[config.mk]
export PLATFORM = ihp-sg13g2
export DESIGN_NAME = seg7_scan_ctrl_flat
export DESIGN_NICKNAME = d
export VERILOG_FILES = /design/src/rtl/seg7_pkg.sv /design/src/rtl/seg7_scan_ctrl_if.sv /design/src/rtl/hex7seg.sv /design/src/rtl/seg7_scan_ctrl.sv /design/src/flat_wrapper.sv
export SDC_FILE = /design/constraint.sdc
export NUM_CORES = 1
export LEC_CHECK = 0
export BUFFER_PORTS_ARGS = -buffer_cell sg13g2_buf_2
export CAP_MARGIN = 20
export CORE_AREA = 18 18 144 147
export CTS_CLUSTER_DIAMETER = 150
export DETAILED_ROUTE_END_ITERATION = 16
export DIE_AREA = 0 0 162 165
export HOLD_SLACK_MARGIN = 0.15
export PLACE_DENSITY_LB_ADDON = 0.1
export SYNTH_ARGS = -nofsm -noshare
export SYNTH_HDL_FRONTEND = slang
export SYNTH_HIERARCHICAL = 1
export SYNTH_SLANG_ARGS = --single-unit
export TNS_END_PERCENT = 1
[constraint.sdc]
create_clock -name clk -period 3.4 [get_ports clk]
set_input_delay 0.34 -clock clk [delete_from_list [all_inputs] [get_ports clk]]
set_output_delay 0.34 -clock clk [all_outputs]
set_load 0.01 [all_outputs]
[src/rtl/seg7_pkg.sv]
`default_nettype none
// ============================================================================
//  Module   : seg7_pkg
//  Purpose  : Shared scan-state encoding and active-low hex segment table.
//  Revision : 1.0 - initial release
// ============================================================================
package seg7_pkg;

  typedef enum logic [0:0] {
    ST_SHOW  = 1'b0,
    ST_BLANK = 1'b1
  } state_t;

  localparam logic [6:0] SEG_OFF = 7'h7F;

  // {g,f,e,d,c,b,a} active low; entry 15 (F) first, entry 0 last
  localparam logic [15:0][6:0] HEX_SEG = {
    7'h0E, 7'h06, 7'h21, 7'h46, 7'h03, 7'h08, 7'h10, 7'h00,
    7'h78, 7'h02, 7'h12, 7'h19, 7'h30, 7'h24, 7'h79, 7'h40
  };

endpackage
`default_nettype wire

[src/rtl/seg7_scan_ctrl_if.sv]
`default_nettype none
// ============================================================================
//  Module   : seg7_scan_ctrl_if
//  Purpose  : Load/display bundle between a host and the 7-segment scanner.
//  Revision : 1.0 - initial release
// ============================================================================
interface seg7_scan_ctrl_if;
  logic        load;
  logic [31:0] data_in;
  logic [7:0]  dp_in;
  logic [7:0]  digit_en;
  logic [2:0]  sel;
  logic [6:0]  seg;
  logic        dp;
  logic        blank;
  logic        frame;

  modport master (
    output load, data_in, dp_in, digit_en,
    input  sel, seg, dp, blank, frame
  );

  modport slave (
    input  load, data_in, dp_in, digit_en,
    output sel, seg, dp, blank, frame
  );
endinterface
`default_nettype wire

[src/rtl/hex7seg.sv]
`default_nettype none
// ============================================================================
//  Module   : hex7seg
//  Purpose  : Combinational 4-bit hex to active-low {g..a} segment decoder.
//  Revision : 1.0 - initial release
// ============================================================================
module hex7seg
  import seg7_pkg::*;
(
  input  logic [3:0] nibble,
  output logic [6:0] seg
);

  assign seg = HEX_SEG[nibble];

endmodule
`default_nettype wire

[src/rtl/seg7_scan_ctrl.sv]
`default_nettype none
// ============================================================================
//  Module   : seg7_scan_ctrl
//  Purpose  : 8-digit multiplexed display scanner with inter-digit blanking
//             and frame-synchronous data commit.
//  Revision : 1.0 - initial release
// ============================================================================
module seg7_scan_ctrl
  import seg7_pkg::*;
#(
  parameter int REFRESH_DIV  = 100000,
  parameter int BLANK_CYCLES = 1000
) (
  input  logic             clk,
  input  logic             rst,
  seg7_scan_ctrl_if.slave  bus
);

  localparam int CNT_W = $clog2(REFRESH_DIV);
  localparam logic [CNT_W-1:0] c_show_last  = CNT_W'(REFRESH_DIV - BLANK_CYCLES - 1);
  localparam logic [CNT_W-1:0] c_blank_last = CNT_W'(BLANK_CYCLES - 1);

  state_t           r_state, w_state_nxt;
  logic [CNT_W-1:0] r_cnt, w_cnt_nxt;
  logic [2:0]       r_sel, w_sel_nxt;
  logic [31:0]      r_disp_data, r_pend_data;
  logic [7:0]       r_disp_dp, r_pend_dp;
  logic             r_pend_valid;
  logic             w_boundary;
  logic [3:0]       w_nibble;
  logic [6:0]       w_hex_seg;
  logic             w_show_on;

  always_ff @(posedge clk or posedge rst) begin
    if (rst) begin
      r_state <= ST_BLANK;
      r_cnt   <= '0;
      r_sel   <= 3'd7;
    end else begin
      r_state <= w_state_nxt;
      r_cnt   <= w_cnt_nxt;
      r_sel   <= w_sel_nxt;
    end
  end

  always_comb begin
    w_state_nxt = r_state;
    w_cnt_nxt   = r_cnt + CNT_W'(1);
    w_sel_nxt   = r_sel;
    unique case (r_state)
      ST_SHOW: begin
        if (r_cnt == c_show_last) begin
          w_state_nxt = ST_BLANK;
          w_cnt_nxt   = '0;
        end
      end
      ST_BLANK: begin
        if (r_cnt == c_blank_last) begin
          w_state_nxt = ST_SHOW;
          w_cnt_nxt   = '0;
          w_sel_nxt   = r_sel + 3'd1;
        end
      end
    endcase
  end

  // Commit only when slot 7's blank ends so a frame never mixes two values
  assign w_boundary = (r_state == ST_BLANK) && (r_cnt == c_blank_last) && (r_sel == 3'd7);

  always_ff @(posedge clk or posedge rst) begin
    if (rst) begin
      r_disp_data  <= '0;
      r_disp_dp    <= '0;
      r_pend_data  <= '0;
      r_pend_dp    <= '0;
      r_pend_valid <= 1'b0;
    end else if (w_boundary) begin
      if (bus.load) begin
        r_disp_data  <= bus.data_in;
        r_disp_dp    <= bus.dp_in;
        r_pend_valid <= 1'b0;
      end else if (r_pend_valid) begin
        r_disp_data  <= r_pend_data;
        r_disp_dp    <= r_pend_dp;
        r_pend_valid <= 1'b0;
      end
    end else if (bus.load) begin
      r_pend_data  <= bus.data_in;
      r_pend_dp    <= bus.dp_in;
      r_pend_valid <= 1'b1;
    end
  end

  assign w_nibble  = r_disp_data[{r_sel, 2'b00} +: 4];

  hex7seg u_hex7seg (
    .nibble (w_nibble),
    .seg    (w_hex_seg)
  );

  assign w_show_on = (r_state == ST_SHOW) && bus.digit_en[r_sel];

  assign bus.sel   = r_sel;
  assign bus.seg   = w_show_on ? w_hex_seg : SEG_OFF;
  assign bus.dp    = w_show_on ? ~r_disp_dp[r_sel] : 1'b1;
  assign bus.blank = (r_state == ST_BLANK);
  assign bus.frame = (r_state == ST_SHOW) && (r_sel == 3'd0) && (r_cnt == '0);

endmodule
`default_nettype wire

[src/flat_wrapper.sv]
// flat-port wrapper written by rule: the top's interface ports become plain ports
module seg7_scan_ctrl_flat import seg7_pkg::*;
#(
  parameter int REFRESH_DIV  = 100000,
  parameter int BLANK_CYCLES = 1000
)
  (clk, rst, bus_load, bus_data_in, bus_dp_in, bus_digit_en, bus_sel, bus_seg, bus_dp, bus_blank, bus_frame);
  seg7_scan_ctrl_if bus_i ();
  input  logic clk;
  input  logic rst;
  input wire logic [$bits(bus_i.load)-1:0] bus_load;
  input wire logic [$bits(bus_i.data_in)-1:0] bus_data_in;
  input wire logic [$bits(bus_i.dp_in)-1:0] bus_dp_in;
  input wire logic [$bits(bus_i.digit_en)-1:0] bus_digit_en;
  output wire logic [$bits(bus_i.sel)-1:0] bus_sel;
  output wire logic [$bits(bus_i.seg)-1:0] bus_seg;
  output wire logic [$bits(bus_i.dp)-1:0] bus_dp;
  output wire logic [$bits(bus_i.blank)-1:0] bus_blank;
  output wire logic [$bits(bus_i.frame)-1:0] bus_frame;
  assign bus_i.load = bus_load;
  assign bus_i.data_in = bus_data_in;
  assign bus_i.dp_in = bus_dp_in;
  assign bus_i.digit_en = bus_digit_en;
  assign bus_sel = bus_i.sel;
  assign bus_seg = bus_i.seg;
  assign bus_dp = bus_i.dp;
  assign bus_blank = bus_i.blank;
  assign bus_frame = bus_i.frame;
  seg7_scan_ctrl #(.REFRESH_DIV(REFRESH_DIV), .BLANK_CYCLES(BLANK_CYCLES)) u_core (.clk(clk), .rst(rst), .bus(bus_i));
endmodule
==> run metrics, run 1 <==
outcome=finished, violations left; failing checks=fanout limit; Clk Latency, worst-skew pair=0.34 ns; CP startpoint kind=flop; Primary FF master, synth=dfrbpq_1; post-layout instance area=10,700 um^2; final hold violations=0; leakage power=383 nW; WS Path Type=flop to output pin; max-fanout violation count=1; Reg2Reg Setup Slack=about 1.3 ns; CP max-delay cell=buf_1; Top delay family on crit path=buffers and inverters; placement row count=33; clock sink count=102; Post-route DRC=0; Die X=around 160 um; Pre-antenna DRT Iters=4; core area=roughly 16,000 um^2; CP startpoint=u_core/bus.sel[0]; Post-Route WL=between 15,000 and 20,000 um; Final Critical Period=2.47 ns; Unique masters post-synth=34; wire per inst=26.7 um; Avg Inst Size Synth=19.2 um^2; CP Capture Type=output pin; Die H=165 um; most frequent cell on the critical path=buf_1; Slew @ Worst Pin=roughly 0.46 ns; initial antenna violation count=0; CP Data Arrival Time=around 2.1 ns; vias=between 4,000 and 5,000; Worst-path clk slew=~0.040 ns; CTS-repair resized insts=0; Rel. slew slack=0.817; Layout area overhead=9.37%; post-route insts no fill=618; area of the die=roughly 27,000 um^2; Area after DPL=approximately 10,000 um^2; htree depth=4; Initial Utilization=0.621; number of global-route vias before repair=4,263; Seq/Total Area, Yosys=0.513; gpl congestion=0.500; RSZ-0062 raised after global routing=no; 1st-iter DRT viols=265; # Taps=0; IO Port Bufs=63; first-pass GRT wire length=about 27,000 um; period utilization=0.727; CTS buffer count=17; pwr dens=230 nW/um^2; Ys Warns=5; fill cell count=721; worst vdd ir=between 4 and 5 mV; multi-input combinational cell area=4110 um^2; Yosys reg bits=102; root buf cell=buf_4; Final nets=approximately 660; layout cell share with drive strength beyond 1=0.139; DP HPWL=between 10,000 and 15,000 um; FF+latch area=~5000 um^2; Max stage delay on crit path=between 0.3 and 0.4 ns; placed cell count=roughly 590; reg2reg end=u_core/r_pend_data[3]; post-place setup slack=between 1 and 1.5 ns; MaxCap Viol Count=0; buffer count from post-CTS setup fixing=0; Clock Path Buffers=2; Gate Count Post-Synth=between 500 and 600; I/O pin total=64; Worst Hold Class=primary input to flop; CP Depth=9; R2R depth=7; Detail Route Antenna Nets=0; Worst EP required=a little over 3 ns; Post-Syn Area=slightly below 10,000 um^2; Worst Skew=a little under 0.006 ns; largest net degree at the start of global routing=17; diodes inserted=0; setup TNS=0 ns; Crit Path Max Fanout=8; Final setup viols=0; Worst setup endpoint=bus_seg[3]; final setup margin=a little over 0.9 ns; HP Start=bus_data_in[11]; fmax=405 MHz; CTS hold repair buffers=0; WP buf/inv=3; Syn Nets=559; global route total overflow=0; DR vias/cell=around 6.6; fin. max-slew vios=0; CTS tree=done; crit-path cells=buf_1 -> mux4_1 -> mux2_1 -> buf_1 -> nor2b_1 -> a22oi_1 -> nand3_1 -> or2_1 -> buf_2; R2R Path Start=u_core/r_cnt[0]; hold_ws=approximately 0.20 ns; GRT Total Usage=0.0857
[how the worst min path moves through the flow]
stage                                   endpoint  slack, ns  cells past startpoint
final                     u_core/r_pend_data[11]       0.20                      2
after global routing      u_core/r_pend_data[10]       0.17                      2
after CTS                 u_core/r_pend_data[31]       0.18                      2
after detailed placement  u_core/r_disp_data[29]       0.29                      2
after global placement          u_core/r_cnt[14]       0.28                      1
after floorplan           u_core/r_disp_data[24]       0.27                      2
[cells in the final DEF (no fill, tap or decap), types with 4 or more instances in the layout]
cell type    n
dfrbpq_1   102
buf_2       64
buf_1       63
nand3_1     56
mux2_1      47
a22oi_1     42
o21ai_1     42
nand2_1     37
and2_1      24
inv_1       21
nor2_1      18
buf_8       16
nor2b_1     16
xnor2_1     12
mux4_1      12
xor2_1       7
or2_1        7
nor3_1       5
nand2b_1     4
nor4_1       4
[final cells by class]
type	instances	area share
Multi-Input combinational cell	351	0.386
Inverter	11	0.00562
Clock buffer	17	0.0368
Timing Repair Buffer	127	0.0974
Clock inverter	10	0.00511
Sequential cell	102	0.469
[sequential cells by signal, indices dropped and copies added (netlist names)]
name,flops
u_core/r_disp_data,32
u_core/r_pend_valid,1
u_core/bus.blank,1
u_core/bus.sel,3
u_core/r_cnt,17
u_core/r_disp_dp,8
u_core/r_pend_dp,8
u_core/r_pend_data,32
[synth_stat cells, drive strengths merged (7+ instances only)]
cell	instances	share of area
nor2	19	0.015
buf	44	0.059
a22oi	42	0.047
xor2	7	0.010
mux2	47	0.088
dfrbpq	102	0.51
o21ai	42	0.039
nand2	38	0.029
inv	11	0.0061
nand3	56	0.052
mux4	12	0.047
or2	7	0.0065
nor2b	16	0.015
xnor2	12	0.018
and2	24	0.022
[stage by stage]
step | util | total power [mW]
CTS | 0.679 | 2.46
floorplan | - | 1.76
detailed placement | 0.651 | 1.80
finish | 0.679 | 2.45
global route | 0.679 | 2.52
global placement | 0.651 | 1.80
[layer usage]
metal	vias to the layer above	track usage	wire, um
Metal4	2	0	267
Metal1	2122	-	-
Metal3	71	0.134	7360
Metal2	1857	0.219	8880
Metal5	-	0	9
[cell families after synthesis]
logic type                after synthesis  share of synthesized area
DFF                                   102                      0.513
xor gates and xnor gates               19                     0.0283
AOI/OAI and AO/OA                      87                     0.0893
muxes                                  59                      0.135
and+or+nand+nor                       186                      0.170
buffers and inverters                  55                     0.0648
[power breakdown]
part / switching, mW / internal (mW) / total [mW]
Combinational: 0.0652 / 0.0723 / 0.138
Clock: 0.298 / 0.364 / 0.662
Sequential: 0.0183 / 1.63 / 1.65
Total: 0.381 / 2.06 / 2.45
(Power assumes the default switching activity.)
==> inputs of run 2 (changes only) <==
--- a/config.mk
+++ b/config.mk
@@ -5,12 +5,13 @@
 export SDC_FILE = /design/constraint.sdc
 export NUM_CORES = 1
 export LEC_CHECK = 0
+export ABC_AREA = 1
 export BUFFER_PORTS_ARGS = -buffer_cell sg13g2_buf_2
 export CAP_MARGIN = 20
-export CORE_AREA = 18 18 144 147
+export CORE_AREA = 18 18 154 157
 export CTS_CLUSTER_DIAMETER = 150
 export DETAILED_ROUTE_END_ITERATION = 16
-export DIE_AREA = 0 0 162 165
+export DIE_AREA = 0 0 172 175
 export HOLD_SLACK_MARGIN = 0.15
 export PLACE_DENSITY_LB_ADDON = 0.1
 export SYNTH_ARGS = -nofsm -noshare
==> constraint.sdc (replaced) <==
create_clock -name clk -period 2.2 [get_ports clk]
set_input_delay 0.22 -clock clk [delete_from_list [all_inputs] [get_ports clk]]
set_output_delay 0.22 -clock clk [all_outputs]
set_load 0.01 [all_outputs]
==> run metrics, run 2 <==
setup TNS=0 ns (unchanged); DR vias/cell=5.84 (-11%); Syn Nets=654 (+17%); final setup margin=0.183 ns (-0.746 ns); placement row count=36 (+9.1%); WS Path Type=flop to output pin; most frequent cells in the layout=dfrbpq_1 (102), inv_1 (91), o21ai_1 (87); post-place setup slack=0.260 ns (-1.03 ns); final hold violations=0 (unchanged); most frequent cell on the critical path=inv_1; DP HPWL=13,400 um (+4.2%); Max stage delay on crit path=0.22 ns (-0.12 ns); # Taps=0 (unchanged); outcome=finished, violations left; Slew @ Worst Pin=0.289 ns (-0.169 ns); Primary FF master, synth=dfrbpq_1; Worst EP required=1.98 ns (-1.08 ns); IO Port Bufs=63 (unchanged); count leader, synth=dfrbpq_1; initial antenna violation count=0 (unchanged); failing checks=fanout limit; Crit Path Max Fanout=8 (unchanged); DRT Metal2 WL=9450 um (+6.5%); Post-Syn Area=9530 um^2 (-2.2%); layout cell share with drive strength beyond 1=0.141 (+0.00147); Detail Route Antenna Nets=0 (unchanged); core area=18,400 um^2 (+17%); CP max-delay cell=dfrbpq_1; number of global-route vias before repair=4,642 (+8.9%); Post-Route WL=17,500 um (+6.1%); vias=4,488 (+11%); Die H=175 um (+6.1%); crit-path cells=inv_1 -> nor2_2 -> inv_1 -> nor2_1 -> nor3_1 -> a22oi_1 -> buf_8 -> inv_2 -> nand2_2 -> nand3_1 -> nor2b_1 -> nand2b_1 -> buf_2; CP startpoint kind=flop; RSZ-0062 raised after global routing=no; gpl congestion=0.478 (-4.5%); Worst-path clk slew=0.04 ns (about the same); max-fanout violation count=1 (unchanged); Clk Latency, worst-skew pair=0.35 ns (about the same); Initial Utilization=0.517 (-0.104); Avg Inst Size Synth=15.8 um^2 (-18%); Worst Hold Class=primary input to flop; 1st-iter DRT viols=244 (-7.9%); pwr dens=346 nW/um^2 (+51%); Regs by FF count=u_core/r_disp_data x32, u_core/r_pend_data x32, u_core/r_cnt x17; post-layout instance area=11,500 um^2 (+8.0%); Rel. slew slack=0.885 (+0.0673); WP buf/inv=5 (+2); Final Critical Period=~2 ns; fin. max-slew vios=0 (unchanged); Worst Skew=0.00481 ns (-0.00109 ns); Metal3 wire length=7620 um (+3.5%); CTS buffer count=17 (unchanged); I/O pin total=64 (unchanged); Synth top area share=0.524 (+0.0114); Top Metal Used=Metal4; fmax=between 400 and 500 MHz; wire per inst=22.8 um (-15%); period utilization=0.917; clock sink count=102 (unchanged); Yosys reg bits=102 (unchanged); root buf cell=buf_4; MaxCap Viol Count=0 (unchanged); Unique masters post-synth=26 (-24%); commonest cells in the netlist=dfrbpq_1 (102), o21ai_1 (87), inv_1 (81); Metal4 routed WL=445 um (+67%); Seq/Total Area, Yosys=0.524 (+0.0114); Die X=172 um (+6.2%); largest net degree at the start of global routing=17 (unchanged); Post-route DRC=0 (unchanged); leading area contributor after synthesis=dfrbpq_1; commonest non-fill, non-tap cell in the layout=dfrbpq_1; diodes inserted=0 (unchanged); Clock Path Buffers=2 (unchanged); Final setup viols=0 (unchanged); area of the die=30,100 um^2 (+13%); first-pass GRT wire length=28,400 um (+7.1%); htree depth=4 (unchanged); leakage power=501 nW (+31%); Top delay family on crit path=simple AND/OR/NAND/NOR gates; Area after DPL=10,300 um^2 (+0.85%); CTS tree=done; Ys Warns=5 (unchanged); synth top area cells=dfrbpq_1 (52%), o21ai_1 (8.3%), nand2b_1 (6.3%); Gate Count Post-Synth=603 (+19%); global route total overflow=0 (unchanged); worst vdd ir=6.30 mV (+54%); Layout area overhead=20.8%; Final nets=811 (+23%); GRT Total Usage=0.0816 (-0.00404); CP Capture Type=output pin; CP Data Arrival Time=1.80 ns (-0.33 ns); fill cell count=966 (+34%); Pre-antenna DRT Iters=4 (unchanged)
## run 2: changes by cell type after synthesis, sizes merged, moves of 13 or more
cell    change
nand3      -33
and2       -23
nand2b     +62
buf        -13
nand2      +16
a22oi      -30
o21ai      +45
nor2       +22
a21oi      +20
inv        +75
mux2       -18
## run 2: layer usage
metal,up-vias,track usage
Metal1,2379,-
Metal2,2029,0.206
Metal3,80,0.128
Metal5,-,0
Metal4,0,0
## run 2: through the flow
stage / hold slack (ns) / instances / power (mW) / util
2_1_floorplan: 0.248 / 603 / 2.85 / -
3_3_place_gp: 0.259 / 696 / 2.93 / 0.559
3_5_place_dp: 0.263 / 696 / 2.94 / 0.559
4_1_cts: 0.171 / 768 / 4.01 / 0.624
5_1_grt: 0.179 / 768 / 4.12 / 0.625
6_report: 0.190 / 768 / 3.98 / 0.625
## run 2: what timing repair did
action                                 CTS  global route
setup buffers                            5             0
resized for setup                        0             4
pin swaps                                4             0
hold buffers                            40             0
setup endpoints to repair                7             5
endpoints found under the hold margin   48             0
cloned                                   0             0
## run 2: worst reg2reg max path, stage by stage, from the launching register on
cell and delay (ns):
dfrbpq_1 0.20, nand2_2 0.10, nor2_1 0.08, nand2_1 0.12, inv_1 0.11, nand3_1 0.12, nor2_1 0.14, nand3_1 0.12
a21oi_1 0.13, buf_2 0.15, buf_2 0.13, buf_1 0.16, nand2b_1 0.10, o21ai_1 0.05
## run 2: cells by family (layout without fill, tap and decap cells)
family | Yosys count | count (layout) | share of synthesized area
XOR/XNOR | 9 | 9 | 0.0137
AO/OA/AOI/OAI | 131 | 131 | 0.132
buffers and inverters | 117 | 282 | 0.0817
multiplexers | 29 | 29 | 0.0552
flip-flops | 102 | 102 | 0.524
AND/OR/NAND/NOR | 215 | 215 | 0.193
## run 2: layout make-up
cell class	count	area, um^2	area share
multi-input cells	384	3760	0.327
repair buffers	169	1810	0.157
clock inverters	10	54.4	0.00473
clock buffers	17	392	0.0341
inverters	86	492	0.0427
flip-flops and latches	102	5000	0.434
## run 2: path summary, 6_finish.rpt
| check | from | to | slack [ns] | cells past startpoint |
|---|---|---|---|---|
| min in group asynchronous | rst | u_core/r_pend_dp[2] | 0.27 | 2 |
| max in group asynchronous | rst | u_core/r_cnt[16] | 1.36 | 5 |
| min | bus_load | u_core/r_disp_data[29] | 0.19 | 4 |
| max reg2reg | u_core/r_cnt[0] | u_core/r_disp_data[13] | 0.36 | 13 |
| min reg2reg | u_core/r_cnt[0] | u_core/r_cnt[0] | 0.27 | 1 |
| max | u_core/bus.sel[0] | bus_seg[1] | 0.18 | 13 |
## run 2: power by group
group / switching (mW) / internal [mW] / total, mW
combinational: 0.141 / 0.196 / 0.337
clock: 0.452 / 0.564 / 1.02
sequential: 0.0357 / 2.59 / 2.63
total: 0.629 / 3.35 / 3.98
==> inputs of run 3 (changes only) <==
--- a/config.mk
+++ b/config.mk
@@ -13,7 +13,7 @@
 export DETAILED_ROUTE_END_ITERATION = 16
 export DIE_AREA = 0 0 172 175
 export HOLD_SLACK_MARGIN = 0.15
-export PLACE_DENSITY_LB_ADDON = 0.1
+export PLACE_DENSITY_LB_ADDON = 0.08
 export SYNTH_ARGS = -nofsm -noshare
 export SYNTH_HDL_FRONTEND = slang
 export SYNTH_HIERARCHICAL = 1
==> run metrics, run 3 (synthesis gave the netlist of run 2 again) <==
Final setup viols=0 (unchanged); WP buf/inv=5 (unchanged); # Taps=0 (unchanged); Die H=175 um (unchanged); combinational power share=0.084 (about the same); Regs by FF count=u_core/r_disp_data x32, u_core/r_pend_data x32, u_core/r_cnt x17; MaxCap Viol Count=0 (unchanged); gpl congestion=0.464 (-3.0%); DRT Metal2 WL=9430 um (-0.23%); Post-route DRC=0 (unchanged); area of the die=30,100 um^2 (unchanged); Metal4 routed WL=415 um (-6.7%); CP startpoint kind=flop; Worst Hold Class=primary input to flop; fmax=505 MHz (+1.7%); 1st-iter DRT viols=293 (+20%); RSZ-0062 raised after global routing=no; I/O pin total=64 (unchanged); Top Metal Used=Metal4; WS Path Type=flop to output pin; layout cell share with drive strength beyond 1=0.145 (+0.00447); Final Critical Period=1.98 ns (-0.0347 ns); crit-path cells=inv_1 -> nor2_2 -> buf_4 -> a221oi_1 -> a22oi_1 -> buf_2 -> inv_2 -> nand2_2 -> nand3_1 -> nor2b_1 -> nand2b_1 -> buf_2; most frequent cell on the critical path=buf_2; Rel. slew slack=0.874 (-0.0108); commonest non-fill, non-tap cell in the layout=dfrbpq_1; placed cell count=691 (-0.72%); final core utilization=0.623 (-0.00217); Initial Utilization=0.517 (unchanged); htree depth=4 (unchanged); post-layout instance area=11,500 um^2 (-0.35%); Worst-path clk slew=0.04 ns (about the same); Die X=172 um (unchanged); Worst Skew=0.00390 ns (-0.000913 ns); core area=18,400 um^2 (unchanged); root buf cell=buf_4; Max stage delay on crit path=0.25 ns (+0.03 ns); IO Port Bufs=63 (unchanged); CP Capture Type=output pin; pwr dens=347 nW/um^2 (+0.27%); global route total overflow=0 (unchanged); Psw=631 uW (+0.22%); max-fanout violation count=1 (unchanged); largest net degree at the start of global routing=17 (unchanged); CTS tree=done; outcome=finished, violations left; CP max-delay cell=dfrbpq_1; Final nets=808 (-0.37%); final hold violations=0 (unchanged); number of global-route vias before repair=4,501 (-3.0%); diodes inserted=0 (unchanged); Metal3 wire length=7460 um (-2.0%); Crit Path Max Fanout=7 (-1); period utilization=0.901 (-0.0158); fin. max-slew vios=0 (unchanged); Worst EP required=1.98 ns (about the same); first-pass GRT wire length=28,000 um (-1.3%); DP HPWL=13,200 um (-1.9%); setup TNS=0 ns (unchanged); Layout area overhead=20.4%; vias=4,381 (-2.4%); Detail Route Antenna Nets=0 (unchanged); Sw Ratio=0.158 (+0.000475); Tot Pwr=3.98 mW (about the same); initial antenna violation count=0 (unchanged); leakage power=509 nW (+1.5%); CTS buffer count=17 (unchanged); Top delay family on crit path=buffers and inverters; CP Data Arrival Time=1.76 ns (-0.04 ns); Area after DPL=10,200 um^2 (-0.53%); worst vdd ir=9.40 mV (+49%); final setup margin=0.218 ns (+0.0347 ns); DR vias/cell=5.73 (-2.0%); most frequent cells in the layout=dfrbpq_1 (102), inv_1 (91), o21ai_1 (87); post-place setup slack=0.291 ns (+0.0313 ns); wire per inst=22.6 um (-0.79%); placement row count=36 (unchanged); post-route insts no fill=765 (-0.39%); Pre-antenna DRT Iters=4 (unchanged); hold_ws=0.226 ns (+0.0360 ns); Slew @ Worst Pin=0.316 ns (+0.0271 ns); Clock Path Buffers=2 (unchanged); failing checks=fanout limit; sequential power share=0.661 (about the same); fill cell count=953 (-1.3%); Int Pwr=3.35 mW (-0.14%); Post-Route WL=17,300 um (-1.2%); Clk Latency, worst-skew pair=0.34 ns (about the same); GRT Total Usage=0.0805 (-0.00115); clock sink count=102 (unchanged); clock power share=0.256 (about the same)
[run 3: what timing repair did]
item                                    in CTS  in global routing
endpoints found under the hold margin       44                  0
hold buffers                                40                  0
cloned                                       0                  0
resized for setup                            1                  6
setup buffers                                5                  2
pin swaps                                    4                  1
endpoints found under the setup margin       7                  7
[run 3: layout make-up]
cell class | count | area (um^2) | share of cell area
Sequential cell | 102 | 5000 | 0.436
Multi-Input combinational cell | 384 | 3770 | 0.329
Timing Repair Buffer | 166 | 1760 | 0.154
Inverter | 86 | 492 | 0.0429
Clock buffer | 17 | 392 | 0.0342
Clock inverter | 10 | 54.4 | 0.00475
[run 3: final timing paths]
kind | startpoint | endpoint | slack [ns] | cells after the start
min reg2reg | u_core/r_cnt[0] | u_core/r_cnt[0] | 0.27 | 1
min in group asynchronous | rst | u_core/r_pend_data[31] | 0.24 | 2
min | bus_load | u_core/r_pend_valid | 0.23 | 3
max in group asynchronous | rst | u_core/r_disp_data[3] | 1.31 | 5
max | u_core/bus.sel[1] | bus_seg[1] | 0.22 | 12
max reg2reg | u_core/r_cnt[0] | u_core/r_disp_data[24] | 0.32 | 12
[run 3: power groups by stage]
stage	sequential, mW	combinational, mW	clock [mW]
global placement	2.65	0.273	0
CTS	2.63	0.331	1.04
floorplan	2.65	0.201	0
global route	2.63	0.369	1.11
finish	2.63	0.333	1.02
detailed placement	2.65	0.279	0
[run 3: layer usage]
metal,GRT usage,vias to the layer above
Metal5,0,-
Metal1,-,2380
Metal2,0.204,1939
Metal3,0.125,62
Metal4,0,0
[run 3: worst min-delay path: cells and delay by family]
family	cells	cell delay, ns
buf+inv	2	0.20
compound gates	1	0.10
